$ cat src/rtl/bcd_display_scan.sv
// Captures six BCD digits plus overflow and scans them onto a 6-digit common-anode
// 7-segment display with a blanking gap. Optional: LEADING_ZERO_BLANK_EN.
module bcd_display_scan #(
    parameter int SCAN_DIV     = 1000,
    parameter int BLANK_CYCLES = 16,
    parameter int DP_POS       = 6
) (
    input  logic       clock,
    input  logic       clear,
    input  logic       latch,
    input  logic       ovf,
    input  logic [3:0] led_0,
    input  logic [3:0] led_1,
    input  logic [3:0] led_2,
    input  logic [3:0] led_3,
    input  logic [3:0] led_4,
    input  logic [3:0] led_5,
    output logic [7:0] seg_n,
    output logic [5:0] dig_n,
    output logic       data_valid
);

    typedef enum logic {SHOW, BLANK} phase_t;

    localparam logic [15:0] SHOW_LAST  = 16'(SCAN_DIV - 1);
    localparam logic [15:0] BLANK_LAST = 16'(BLANK_CYCLES - 1);
    localparam logic [2:0]  DP_IDX     = 3'(DP_POS);

    phase_t          phase;
    logic [2:0]      idx;
    logic [15:0]     cnt;
    logic [5:0][3:0] hold_digits;
    logic            hold_ovf;

    logic [3:0]      digit_val;
    logic [7:0]      show_seg;
    logic [2:0]      next_idx;

    function automatic logic [7:0] decode(input logic [3:0] d);
        case (d)
            4'd0:    decode = 8'hC0;
            4'd1:    decode = 8'hF9;
            4'd2:    decode = 8'hA4;
            4'd3:    decode = 8'hB0;
            4'd4:    decode = 8'h99;
            4'd5:    decode = 8'h92;
            4'd6:    decode = 8'h82;
            4'd7:    decode = 8'hF8;
            4'd8:    decode = 8'h80;
            4'd9:    decode = 8'h90;
            default: decode = 8'hBF;
        endcase
    endfunction

    // NOTE: the hold register is reset explicitly so the display reads 0 until the first capture.
    always_ff @(posedge clock or posedge clear) begin
        if (clear) begin
            hold_digits <= '0;
            hold_ovf    <= 1'b0;
            data_valid  <= 1'b0;
        end else if (latch) begin
            // NOTE: non-blocking assignments keep every register updating from pre-edge values.
            hold_digits <= {led_5, led_4, led_3, led_2, led_1, led_0};
            hold_ovf    <= ovf;
            data_valid  <= 1'b1;
        end
    end

`ifdef LEADING_ZERO_BLANK_EN
    // lead_zero[i] is set when digits i..5 are all zero; upper bits pad the 3-bit index.
    logic [7:0] lead_zero;

    always_comb begin
        lead_zero    = '0;
        lead_zero[5] = (hold_digits[5] == 4'd0);
        for (int i = 4; i >= 0; i--)
            lead_zero[i] = lead_zero[i+1] && (hold_digits[i] == 4'd0);
    end
`endif

    // NOTE: every signal gets a default first so no path leaves it unassigned (no latches).
    always_comb begin
        digit_val = 4'd0;
        case (idx)
            3'd0:    digit_val = hold_digits[0];
            3'd1:    digit_val = hold_digits[1];
            3'd2:    digit_val = hold_digits[2];
            3'd3:    digit_val = hold_digits[3];
            3'd4:    digit_val = hold_digits[4];
            3'd5:    digit_val = hold_digits[5];
            default: digit_val = 4'd0;
        endcase

        show_seg = hold_ovf ? 8'hBF : decode(digit_val);
`ifdef LEADING_ZERO_BLANK_EN
        if (!hold_ovf && idx != 3'd0 && lead_zero[idx])
            show_seg = 8'hFF;
`endif
        if (idx == DP_IDX)
            show_seg[7] = 1'b0;

        next_idx = (idx == 3'd5) ? 3'd0 : idx + 3'd1;
    end

    // Scan FSM with the display pins registered one clock behind the state.
    always_ff @(posedge clock or posedge clear) begin
        if (clear) begin
            phase <= SHOW;
            idx   <= 3'd0;
            cnt   <= 16'd0;
            seg_n <= 8'hFF;
            dig_n <= 6'h3F;
        end else begin
            if (phase == SHOW) begin
                dig_n <= ~(6'b1 << idx);
                seg_n <= show_seg;
            end else begin
                dig_n <= 6'h3F;
                seg_n <= 8'hFF;
            end

            case (phase)
                SHOW: begin
                    if (cnt == SHOW_LAST) begin
                        cnt <= 16'd0;
                        if (BLANK_CYCLES > 0)
                            phase <= BLANK;
                        else
                            idx <= next_idx;
                    end else begin
                        cnt <= cnt + 16'd1;
                    end
                end
                BLANK: begin
                    if (cnt == BLANK_LAST) begin
                        cnt   <= 16'd0;
                        phase <= SHOW;
                        idx   <= next_idx;
                    end else begin
                        cnt <= cnt + 16'd1;
                    end
                end
                default: phase <= SHOW;
            endcase
        end
    end

endmodule

$ cat config.mk
export PLATFORM = asap7
export DESIGN_NAME = bcd_display_scan
export DESIGN_NICKNAME = d
export VERILOG_FILES = /design/src/rtl/bcd_display_scan.sv
export SDC_FILE = /design/constraint.sdc
export NUM_CORES = 1
export LEC_CHECK = 0
export BUFFER_PORTS_ARGS = -buffer_cell BUFx2_ASAP7_75t_R
export CELL_PAD_IN_SITES_DETAIL_PLACEMENT = 2
export CELL_PAD_IN_SITES_GLOBAL_PLACEMENT = 2
export CORE_AREA = 1 1 11.3 11.5
export CORNER = BC
export DETAILED_ROUTE_END_ITERATION = 8
export DIE_AREA = 0 0 12.3 12.5
export HOLD_SLACK_MARGIN = 3.0
export PLACE_DENSITY_LB_ADDON = 0.1
export SYNTH_ARGS = -nofsm -noshare
export SYNTH_HDL_FRONTEND = slang
export SYNTH_SLANG_ARGS = --single-unit
$ cat constraint.sdc
# times in ps, capacitances in fF
create_clock -name clock -period 470 [get_ports clock]
set_input_delay 23.5 -clock clock [delete_from_list [all_inputs] [get_ports clock]]
set_output_delay 23.5 -clock clock [all_outputs]
set_load 2 [all_outputs]
* Word level (Yosys, flattened, before mapping)
Memories as Yosys holds them, arrays and structs flattened.
Index checks and enable logic that the tools add are counted.
** Storage, ports and cells
- Flip-flop bits (word level) :: 60
- ROM bits :: 112
- Bits of input ports :: 28
- Output and inout bits :: 15
- Logic and storage cells :: 41
- Memories kept :: 1
** Operators by class
- $add $sub $neg :: 2
- Eq/ne operators :: 8
- Shifts and indexed selects :: 1
- Muxes and demuxes :: 12
- Bitwise operators :: 2
- Reduce and logical (&&, ||, !) cells :: 2
** Memory list
- (name not given) :: depth 16, bits a word 7, rd ports 1, clocked after memory_dff 0, write ports 0, line 40 : case (d)
** Operator list (number)
- $mux W16 :: 2
- $pmux W16 S2 :: 1
- $pmux W4 S6 :: 1
- $add A16 B1 Y16 const B :: 1
- $eq A16 B10 Y1 const B :: 1
- $eq A16 B4 Y1 const B :: 1
- $mux W8 :: 2
- $eq A3 B3 Y1 const B :: 3
- $eq A3 B2 Y1 const B :: 2
- $mux W6 :: 1
- $not A6 Y6 :: 1
- $shl A1 B3 Y6 const A :: 1
- $add A3 B1 Y3 const B :: 1
- $eq A3 B1 Y1 const B :: 1
- $logic_not A3 Y1 :: 1
- $mux W1 :: 3
- $mux W3 :: 1
- $pmux W1 S2 :: 1
- $reduce_and A2 Y1 :: 1
- $not A1 Y1 :: 1

* Depth between registers and ports, before layout
Gate-level depths: netlist (run 1).
An unclocked memory read counts as a cell.
- Depth after elaboration :: 6
- Gate-level depth with buffers :: 8
- Depth with buffers taken out :: 6

* Least setup slack after synthesis (run 1)
No wires, ideal clock.
- Path kind :: register to register
- Start :: register cnt[3]
- End :: register cnt[15]
- Library setup time :: 15.3 ps
- Data arrival time :: 214.4 ps
- Required time :: 454.7 ps
- Setup slack :: 240.3 ps
- Stages on the path, launching flop included :: 7
- Path buffers :: 0
- Clock period less this slack :: 229.7 ps
- Path through :: DFFASRHQNx1 OR5x2 OR4x2 OR4x2 OR2x6 NOR2x2 XNOR2x1
** On the way
- Cells in the longest elaborated chain, start to end :: 3
- Elaborated cells between the ends (all ways) :: 6
- Those cells by class :: 1 x add/sub; 2 x eq/ne; 3 x mux
** Ends and longest elaborated chain
- from (decl) :: line 31 : logic [15:0] cnt;
- from (signal assigned) :: line 131 : cnt <= cnt + 16'd1;
- from (signal assigned) :: line 140 : cnt <= cnt + 16'd1;
- $add A16 B1 Y16, or another cell as far along :: line 131, 140
- $mux W16, on equally long branches :: line 135, 124
- $pmux W16 S2 (*) :: line 122 : case (phase)
Every way passes the cells marked *; elsewhere a longest branch is shown, timed or not.
A chain may end at the register's enable or synchronous reset.

* Worst setup path in the final report (run 1)
- Start :: register idx[0]
- End :: register seg_n[3]
** On the way
- Cells in the longest elaborated chain, start to end :: 5
- Elaborated cells between the ends (all ways) :: 10
- Those cells by class :: 5 x eq/ne; 3 x mux; 1 x reduce/logical; 1 x memory
** Ends and longest elaborated chain
- from (decl) :: line 30 : logic [2:0] idx;
- from (signal assigned) :: line 129 : idx <= next_idx;
- from (signal assigned) :: line 138 : idx <= next_idx;
- $eq A3 B3 Y1, or another cell as far along :: line 84 : case (idx)
- $pmux W4 S6 (*) :: line 84
- $mem_v2 Z16 W7 (*)
- $mux W8 (*) :: line 94 : show_seg = hold_ovf ? 8'hBF : decode(digit_val);
- $mux W8 (*) :: line 114 : if (phase == SHOW) begin
- to (signal assigned) :: line 116 : seg_n <= show_seg;
- to (decl) :: line 18 : output logic [7:0] seg_n,
Marks and branches as above.

==> summary.txt, run 1 <==
Finish
  – Design Area, Final: 56.9 um^2
  – Share of cells above drive strength 1: 42.0%
  – Most frequent cells in the layout: BUFx2, DFFASRHQNx1, TIEHIx1
  – Commonest non-fill, non-tap cell in the layout: BUFx2
  – N_diodes: 0
  – Final nets: 471
  – Area grow syn2layout: 28.9%

Clocking
  – CTS Buffer Depth: 2
  – CTS Buf Count: 9
  – Post-CTS Setup Inserts: 0
  – H-Tree Depth: 3
  – Root Driver: BUFx2
  – CTS sink cnt: 60
  – CTS tree: built
  – Worst skew pair latency: about 46 ps
  – Worst-path clk slew: 24 ps
  – Post-CTS sizing: 0

Placement
  – Placed instance area: between 50 and 60 um^2
  – I/O Buffers: 42
  – RD Place Congestion: 0.536
  – DP HPWL: around 660 um

Synthesis
  – Mean post-synth cell area: 0.154 um^2
  – Synth cell types: 38
  – Async S/R FF share, synth: 100%
  – Yosys reg bits: 60
  – Cell area after synthesis: 44.1 um^2
  – YS warnings: 1
  – Seq/Total Area, Yosys: 51.5%
  – Synth Flop Type: DFFASRHQNx1
  – Post-Syn Instances: 287

GRT
  – Grt M2 use: roughly a fifth
  – Grt ovf: 0
  – Gr busiest metal: M2
  – Vias in the first global route: between 3000 and 4000
  – GR Util All Layers: under 10%
  – GR Util M4: between 3 and 4%
  – First-pass GRT wire length: 1700 um
  – M3 Resource Use GR: 18.8%
  – Largest net degree at the start of global routing: 40

STA
  – Setup TNS: 0 ps
  – RSZ-0062 raised after global routing: no
  – Clk_skew: 3.83 ps
  – Minimum clock period: 275 ps
  – Post-route clock period utilization: 58.5%
  – Maximum clock rate: 3.63 GHz
  – Final Max Tran Viols: 0
  – Fin. Hold Viols: 0
  – Worst-Margin Slew: 234 ps
  – Setup-failing EPs final: 0
  – Rel. slew slack: 26.9%

Critical path
  – Crit start category: flip-flop
  – Reg-to-Reg Start: idx[0]$_DFFE_PP0P_
  – Arr. time, crit path: approximately 320 ps
  – Worst EP required: 511 ps
  – Max incr delay on CP: 86 ps
  – Buf/Inv on CP: 0
  – Largest delay share family, worst path: simple AND/OR/NAND/NOR gates
  – WP depth: 6
  – CP Max Fanout: 19
  – Critical path class: reg2reg
  – FF-to-FF setup slack: 195 ps
  – R2R cell count: 6
  – Worst-path cell with the longest stage delay: DFFASRHQNx1
  – Crit path cell chain: NAND2x1, AOI211x1, AO221x1, OR3x1, AO21x1, OR4x1
  – R2R Path End: seg_n[3]$_DFF_PP1_
  – Setup crit end kind: flip-flop

Die
  – IO Count: 43
  – Width of the die: 12.3 um
  – Die area: 154 um^2
  – Core area: ~110 um^2
  – Starting density of the core: 41.9%
  – Site Rows: 38
  – Die Y: around 13 um

Pwr
  – IR drop worst, VDD: 2.05 mV
  – Clock share of power: 39.8%
  – Sw frac: 29.9%
  – Seq pwr share: 42.9%
  – Internal Power: roughly 0.27 mW
  – Logic pwr share: between 10% and 20%
  – Sw Pwr: 0.114 mW
  – Cell Pwr Density: 6670 nW/um^2
  – Pleak: 29.0 nW

Routing
  – Total iterations of the first detailed-routing run: 4
  – Final WL: about 1100 um
  – Vias: 3210
  – DRC: 0
  – Drt wl/cell: ~2 um
  – Final antenna-violating net count: 0
  – WL M4: just over 70 um
  – Vias per std cell: 6.13
  – Iteration-0 DRC Markers: just under 90
  – DRT M2 WL: approximately 420 um
  – M3 WL post-DR: 547 um

Run status
  – Status: finished clean

Worst hold path
  – Min-delay worst type: in2async

Run
  – Max-cap violations: 0
## through the flow
stage          worst slack (ps)  util [%]  total power, mW  instances  hold WS [ps]
2_1_floorplan               240         -            0.209        346          25.8
3_3_place_gp                208      48.8            0.221        455          35.9
3_5_place_dp                202      48.8            0.222        455          37.8
4_1_cts                     198      54.0            0.379        523          3.57
5_1_grt                     188      54.0            0.393        524          8.95
6_report                    195      54.0            0.380        524          12.1
## timing repair
item	in CTS	in global routing
endpoints found under the setup margin	0	0
hold endpoints to repair	25	1
hold buffers	52	1
## power groups by stage
stage,registers (mW),clock network [mW],logic (mW)
after CTS,0.163,0.152,0.0641
after global routing,0.163,0.160,0.0691
after global placement,0.167,0,0.0538
after floorplan,0.166,0,0.0434
after detailed placement,0.167,0,0.0546
final,0.163,0.151,0.0658
## area by class of cell
class	instances	area, um^2
Fill cell	744	48.4
Sequential cell	60	22.7
Timing Repair Buffer	97	7.10
Clock inverter	2	0.160
Tap cell	76	2.22
Multi-Input combinational cell	186	19.2
Inverter	29	1.31
Tie cell	60	2.62
Clock buffer	14	1.55
## cells by family after synthesis
group	after synthesis	synth area share, %
buffers and inverters	40	4.89
AND/OR/NAND/NOR	114	24.1
AO/OA/AOI/OAI	62	15.7
other	1	0.0991
flip-flops	60	51.5
XOR/XNOR	10	3.67
## tightest hold or removal path, stage by stage
cell and delay (ps):
BUFx2 10, BUFx2 13, INVx2 41
## cells in the mapped netlist, drive strengths merged, types with 2 or more instances
master	n	share of area (%)
AND2	15	3.0
AND3	9	1.8
AND4	4	0.93
AND5	3	0.79
AO21	14	2.8
AO221	2	0.66
AOI21	3	0.79
BUF	11	1.9
DFFASRHQN	60	52
INV	29	2.9
NAND2	40	7.9
NOR2	7	1.5
OA21	27	6.2
OA211	2	0.53
OA22	2	0.66
OAI21	8	2.1
OR2	9	2.0
OR3	17	3.6
OR4	7	1.7
OR5	2	0.56
XNOR2	2	0.76
XOR2	8	2.9
## state kept, by name, summed over array words and instances, names as in the netlist
register and flops:
cnt 16, data_valid 1, dig_n 6, hold_digits 24, hold_ovf 1, idx 3
phase 1, seg_n 8
## how the worst max path moves through the flow
stage,start,end
floorplan,cnt[3]$_DFF_PP0_,cnt[15]$_DFF_PP0_
global route,idx[0]$_DFFE_PP0P_,seg_n[3]$_DFF_PP1_
detailed placement,idx[0]$_DFFE_PP0P_,seg_n[3]$_DFF_PP1_
global placement,idx[0]$_DFFE_PP0P_,seg_n[3]$_DFF_PP1_
CTS,idx[0]$_DFFE_PP0P_,seg_n[3]$_DFF_PP1_
finish,idx[0]$_DFFE_PP0P_,seg_n[3]$_DFF_PP1_
## layer usage
metal  share of wire, %  vias up
M6                    0        0
M3                   52      145
M5                  2.3        0
M1                    -     1212
M2                   39     1827
M4                  6.8       26
M7                    0        -
No activity file was read; power rests on OpenSTA's default activity.
==> run 2: changes to the inputs <==
--- a/config.mk
+++ b/config.mk
@@ -8,10 +8,10 @@
 export BUFFER_PORTS_ARGS = -buffer_cell BUFx2_ASAP7_75t_R
 export CELL_PAD_IN_SITES_DETAIL_PLACEMENT = 2
 export CELL_PAD_IN_SITES_GLOBAL_PLACEMENT = 2
-export CORE_AREA = 1 1 11.3 11.5
+export CORE_AREA = 1 1 11.7 11.9
 export CORNER = BC
 export DETAILED_ROUTE_END_ITERATION = 8
-export DIE_AREA = 0 0 12.3 12.5
+export DIE_AREA = 0 0 12.7 12.9
 export HOLD_SLACK_MARGIN = 3.0
 export PLACE_DENSITY_LB_ADDON = 0.1
 export SYNTH_ARGS = -nofsm -noshare
==> constraint.sdc (replaced) <==
# times in ps, capacitances in fF
create_clock -name clock -period 260 [get_ports clock]
set_input_delay 13 -clock clock [delete_from_list [all_inputs] [get_ports clock]]
set_output_delay 13 -clock clock [all_outputs]
set_load 2 [all_outputs]
==> run 2 against run 1 <==
Non-clock buffer count rose by 31. Power rose by 89%. Sequential share of layout area fell by 1.8 points.
==> summary.txt, run 2 (synthesized netlist as in run 1, its figures left out) <==
Placement
  – I/O Buffers: 42
  – Placed insts: 467
  – DP HPWL: about 650 um
  – RD Place Congestion: 0.540
  – Placed instance area: 52.2 um^2

Critical path
  – Setup crit end kind: flip-flop
  – CP most frequent cell: OR4x2
  – Crit start category: flip-flop
  – Largest delay share family, worst path: simple AND/OR/NAND/NOR gates
  – Buf/Inv on CP: 0
  – Worst EP required: approximately 290 ps
  – CP Max Fanout: 6
  – Arr. time, crit path: 273 ps
  – Critical path class: reg2reg
  – Crit path cell chain: OR5x2, OR4x2, OR4x2, OR2x6, NOR2x2, XNOR2x1
  – Max incr delay on CP: around 53 ps
  – Worst-path cell with the longest stage delay: DFFASRHQNx1

Clocking
  – Post-CTS Setup Inserts: 0
  – Root Driver: BUFx4
  – CTS tree: built
  – CTS Buffer Depth: 2
  – H-Tree Depth: 3
  – CTS sink cnt: 60
  – CTS Buf Count: 9
  – Worst-path clk slew: 16 ps
  – Worst skew pair latency: 46 ps

Routing
  – Total iterations of the first detailed-routing run: 3
  – Drt wl/cell: between 1.5 and 2 um
  – Vias per std cell: 5.95
  – DRC: 0
  – Iteration-0 DRC Markers: 93
  – Final antenna-violating net count: 0
  – Final WL: roughly 1100 um
  – Vias: 3324

STA
  – Rel. slew slack: 58.3%
  – Maximum clock rate: about 4.2 GHz
  – Setup-failing EPs final: 0
  – Setup TNS: 0 ps
  – Final Max Tran Viols: 0
  – Post-route clock period utilization: between 90 and 100%
  – Clk_skew: between 3 and 4 ps
  – Fin. Hold Viols: 0
  – RSZ-0062 raised after global routing: no
  – Worst-Margin Slew: 134 ps
  – WHS: 5.15 ps
  – Minimum clock period: 240 ps

Finish
  – N_diodes: 0
  – Final nets: 502
  – Reg with most FFs: hold_digits
  – Most frequent cells in the layout: BUFx2, DFFASRHQNx1, TIEHIx1
  – Share of cells above drive strength 1: 45.7%
  – Design Area, Final: 59.6 um^2
  – Commonest non-fill, non-tap cell in the layout: BUFx2
  – Max reg flops: 24
  – Largest regs: hold_digits (24), cnt (16), seg_n (8)
  – Area grow syn2layout: 35.0%
  – Layout Cells excl Fill: between 500 and 600

GRT
  – Grt ovf: 0
  – GR Util All Layers: 8.34%
  – First-pass GRT wire length: 1740 um
  – Vias in the first global route: around 3400
  – Largest net degree at the start of global routing: 50

Pwr
  – Cell Pwr Density: 12000 nW/um^2
  – IR drop worst, VDD: 3.70 mV
  – Pleak: 31.3 nW

Die
  – IO Count: 43
  – Die Y: 12.9 um
  – Width of the die: around 13 um
  – Die area: 164 um^2
  – Core area: 115 um^2
  – Starting density of the core: 38.4%
  – Site Rows: 40

Worst hold path
  – Min-delay worst type: in2reg

Run status
  – Status: finished clean

Run
  – Max-cap violations: 0
run 2: power breakdown:
part	switching [mW]	internal (mW)
registers	0.0136	0.282
logic	0.0626	0.0689
clock network	0.132	0.157
total	0.208	0.508
run 2: worst paths after layout:
kind                                         from                          end  slack (ps)  depth (start not counted)
setup / recovery                 cnt[3]$_DFF_PP0_            cnt[15]$_DFF_PP0_          20                          6
hold / removal                           led_4[3]  hold_digits[19]$_DFFE_PP0P_           5                          4
setup reg to reg                 cnt[3]$_DFF_PP0_            cnt[15]$_DFF_PP0_          20                          6
hold reg to reg            data_valid$_DFFE_PP0P_       data_valid$_DFFE_PP0P_          40                          1
max in group asynchronous                   clear         hold_ovf$_DFFE_PP0P_         177                          5
min in group asynchronous                   clear       data_valid$_DFFE_PP0P_           7                          4
run 2: repair_timing:
item	4_1_cts	5_1_grt
endpoints found under the hold margin	40	6
hold buffers	70	6
resized for setup	0	0
run 2: worst register-to-register path, stage delays in order, from the launching register on:
cell,delay [ps]
DFFASRHQNx1,53
OR5x2,51
OR4x2,41
OR4x2,37
OR2x6,22
NOR2x2,8
XNOR2x1,17
run 2: metrics by stage:
step	util, %	setup slack, ps	total power [mW]
6_report	51.9	19.6	0.716
5_1_grt	51.9	12.5	0.738
4_1_cts	51.5	19.9	0.714
3_5_place_dp	45.4	23.1	0.402
3_3_place_gp	45.4	24.9	0.400
2_1_floorplan	-	30.3	0.379
run 2: metal layers:
layer	up-vias	routed length, um	track usage (%)
M7	-	0	0
M6	0	0	0
M5	0	25	2.45
M4	25	54	2.43
M3	133	538	17.0
M2	1892	446	18.9
M1	1274	-	-
run 2: layout make-up:
cell class	instances	area (um^2)
tie	60	2.62
tap	80	2.33
inverter	29	1.31
clock buffer	14	1.65
fill	783	55.3
clock inverter	2	0.190
multi-input combinational	186	19.2
timing repair buffer	128	9.54
sequential	60	22.7
==> run 3: changes to the inputs <==
--- a/config.mk
+++ b/config.mk
@@ -13,7 +13,7 @@
 export DETAILED_ROUTE_END_ITERATION = 8
 export DIE_AREA = 0 0 12.7 12.9
 export HOLD_SLACK_MARGIN = 3.0
-export PLACE_DENSITY_LB_ADDON = 0.1
+export PLACE_DENSITY = 0.76
 export SYNTH_ARGS = -nofsm -noshare
 export SYNTH_HDL_FRONTEND = slang
 export SYNTH_SLANG_ARGS = --single-unit
==> run 3 against run 2 <==
First-iteration DRC count shrank 1.1%. Worst hold slack lost 0.26 ps. Count of clock-buffer cells in the layout shrank 1. Combinational power about the same. Critical endpoint unchanged. Largest cell class unchanged.
==> summary.txt, run 3 (synthesized netlist as in run 1, its figures left out) <==
Die
  – Core area: 115 um^2
  – Die area: 164 um^2
  – Starting density of the core: 38.4%
  – Site Rows: 40
  – IO Count: 43
  – Die Y: 12.9 um
  – Width of the die: 12.7 um

GRT
  – GR Util All Layers: between 8 and 9%
  – Grt ovf: 0
  – First-pass GRT wire length: 1800 um
  – Largest net degree at the start of global routing: 35
  – Vias in the first global route: 3410

Critical path
  – Setup crit end kind: flip-flop
  – Max incr delay on CP: 52 ps
  – Critical path class: reg2reg
  – Buf/Inv on CP: 0
  – Crit path cell chain: OR5x2, OR4x2, OR4x2, OR2x6, NOR2x2, XNOR2x1
  – Reg-to-Reg Start: cnt[3]$_DFF_PP0_
  – Crit start category: flip-flop
  – CP Max Fanout: 6
  – CP most frequent cell: OR4x2
  – Largest delay share family, worst path: simple AND/OR/NAND/NOR gates
  – Worst EP required: 293 ps
  – Worst-path cell with the longest stage delay: DFFASRHQNx1
  – Arr. time, crit path: 276 ps
  – Worst Setup SP: cnt[3]$_DFF_PP0_

Placement
  – Placed instance area: between 50 and 60 um^2
  – I/O Buffers: 42
  – Placed insts: 468
  – DP HPWL: 636 um
  – RD Place Congestion: 0.533
  – DP Worst Slack: 23.8 ps

Pwr
  – Total Power: 0.711 mW
  – Cell Pwr Density: 11900 nW/um^2
  – IR drop worst, VDD: 4.08 mV
  – Pleak: roughly 31 nW

Finish
  – Area grow syn2layout: 35.0%
  – Largest regs: hold_digits (24), cnt (16), seg_n (8)
  – Layout Cells excl Fill: 560
  – Most frequent cells in the layout: BUFx2, DFFASRHQNx1, TIEHIx1
  – Final nets: 503
  – Area of the multi-input gates: 19.2 um^2
  – Sequential cell area: 22.7 um^2
  – Commonest non-fill, non-tap cell in the layout: BUFx2
  – N_diodes: 0
  – Reg with most FFs: hold_digits
  – Filler cells: about 780
  – Max reg flops: 24
  – Share of cells above drive strength 1: 45.8%
  – Design Area, Final: 59.6 um^2

STA
  – Fin. Hold Viols: 0
  – RSZ-0062 raised after global routing: no
  – Rel. slew slack: 58.1%
  – Final Max Tran Viols: 0
  – Final worst slack: 17.3 ps
  – Setup TNS: 0 ps
  – Setup-failing EPs final: 0
  – Maximum clock rate: ~4.1 GHz
  – Minimum clock period: 243 ps
  – Clk_skew: 3.41 ps
  – Post-route clock period utilization: between 90% and 100%
  – Worst-Margin Slew: about 130 ps

Clocking
  – CTS Buf Count: 9
  – Post-CTS sizing: 0
  – Worst skew pair latency: 47 ps
  – Root Driver: BUFx4
  – CTS sink cnt: 60
  – CTS Buffer Depth: 2
  – Worst-path clk slew: 17 ps
  – CTS tree: built
  – H-Tree Depth: 3

Routing
  – Final WL: 1120 um
  – Vias: about 3400
  – Iteration-0 DRC Markers: 92
  – Drt wl/cell: 1.99 um
  – Total iterations of the first detailed-routing run: 3
  – DRC: 0
  – Vias per std cell: ~6.0
  – Final antenna-violating net count: 0

Worst hold path
  – Hold_sp: latch
  – Min-delay worst type: in2reg

Run
  – Max-cap violations: 0

Run status
  – Status: finished clean
run 3: final timing paths:
check | depth (start not counted) | slack (ps) | to
max | 6 | 17 | cnt[15]$_DFF_PP0_
min | 4 | 5 | hold_digits[21]$_DFFE_PP0P_
max reg2reg | 6 | 17 | cnt[15]$_DFF_PP0_
min reg2reg | 1 | 38 | data_valid$_DFFE_PP0P_
max in group asynchronous | 5 | 172 | cnt[9]$_DFF_PP0_
min in group asynchronous | 4 | 16 | hold_digits[1]$_DFFE_PP0P_
run 3: power breakdown:
| part | leakage (nW) | switching [mW] | internal, mW |
|---|---|---|---|
| logic | 22.9 | 0.0634 | 0.0690 |
| clock network | 1.38 | 0.133 | 0.149 |
| registers | 7.03 | 0.0137 | 0.282 |
run 3: routing by layer:
layer,GRT usage (%),up-vias,wire length [um]
M1,-,1277,-
M2,18.5,1926,424
M3,18.5,148,587
M4,3.15,20,79
M5,2.45,0,24
M6,0,0,0
M7,0,-,0
run 3: timing repair:
item | 4_1_cts | 5_1_grt
hold buffers | 73 | 3
hold endpoints to repair | 42 | 3
setup buffers | 0 | 0
run 3: layout make-up:
type	instances	area share, %
Clock buffer	13	2.57
Clock inverter	3	0.367
Inverter	29	2.20
Multi-Input combinational cell	186	32.2
Sequential cell	60	38.2
Tap cell	80	3.92
Tie cell	60	4.41
Timing Repair Buffer	129	16.2
run 3: tightest hold or removal path, stage by stage:
cell	delay, ps
BUFx2	10
BUFx2	14
AO21x1	15
BUFx2	12
run 3: stage by stage:
| stage | hold WS [ps] | util (%) |
|---|---|---|
| after floorplan | 15.3 | - |
| after detailed placement | 27.8 | 45.5 |
| after global placement | 26.9 | 45.5 |
| final | 4.88 | 51.9 |
| after CTS | 3.05 | 51.7 |
| after global routing | 3.29 | 51.9 |
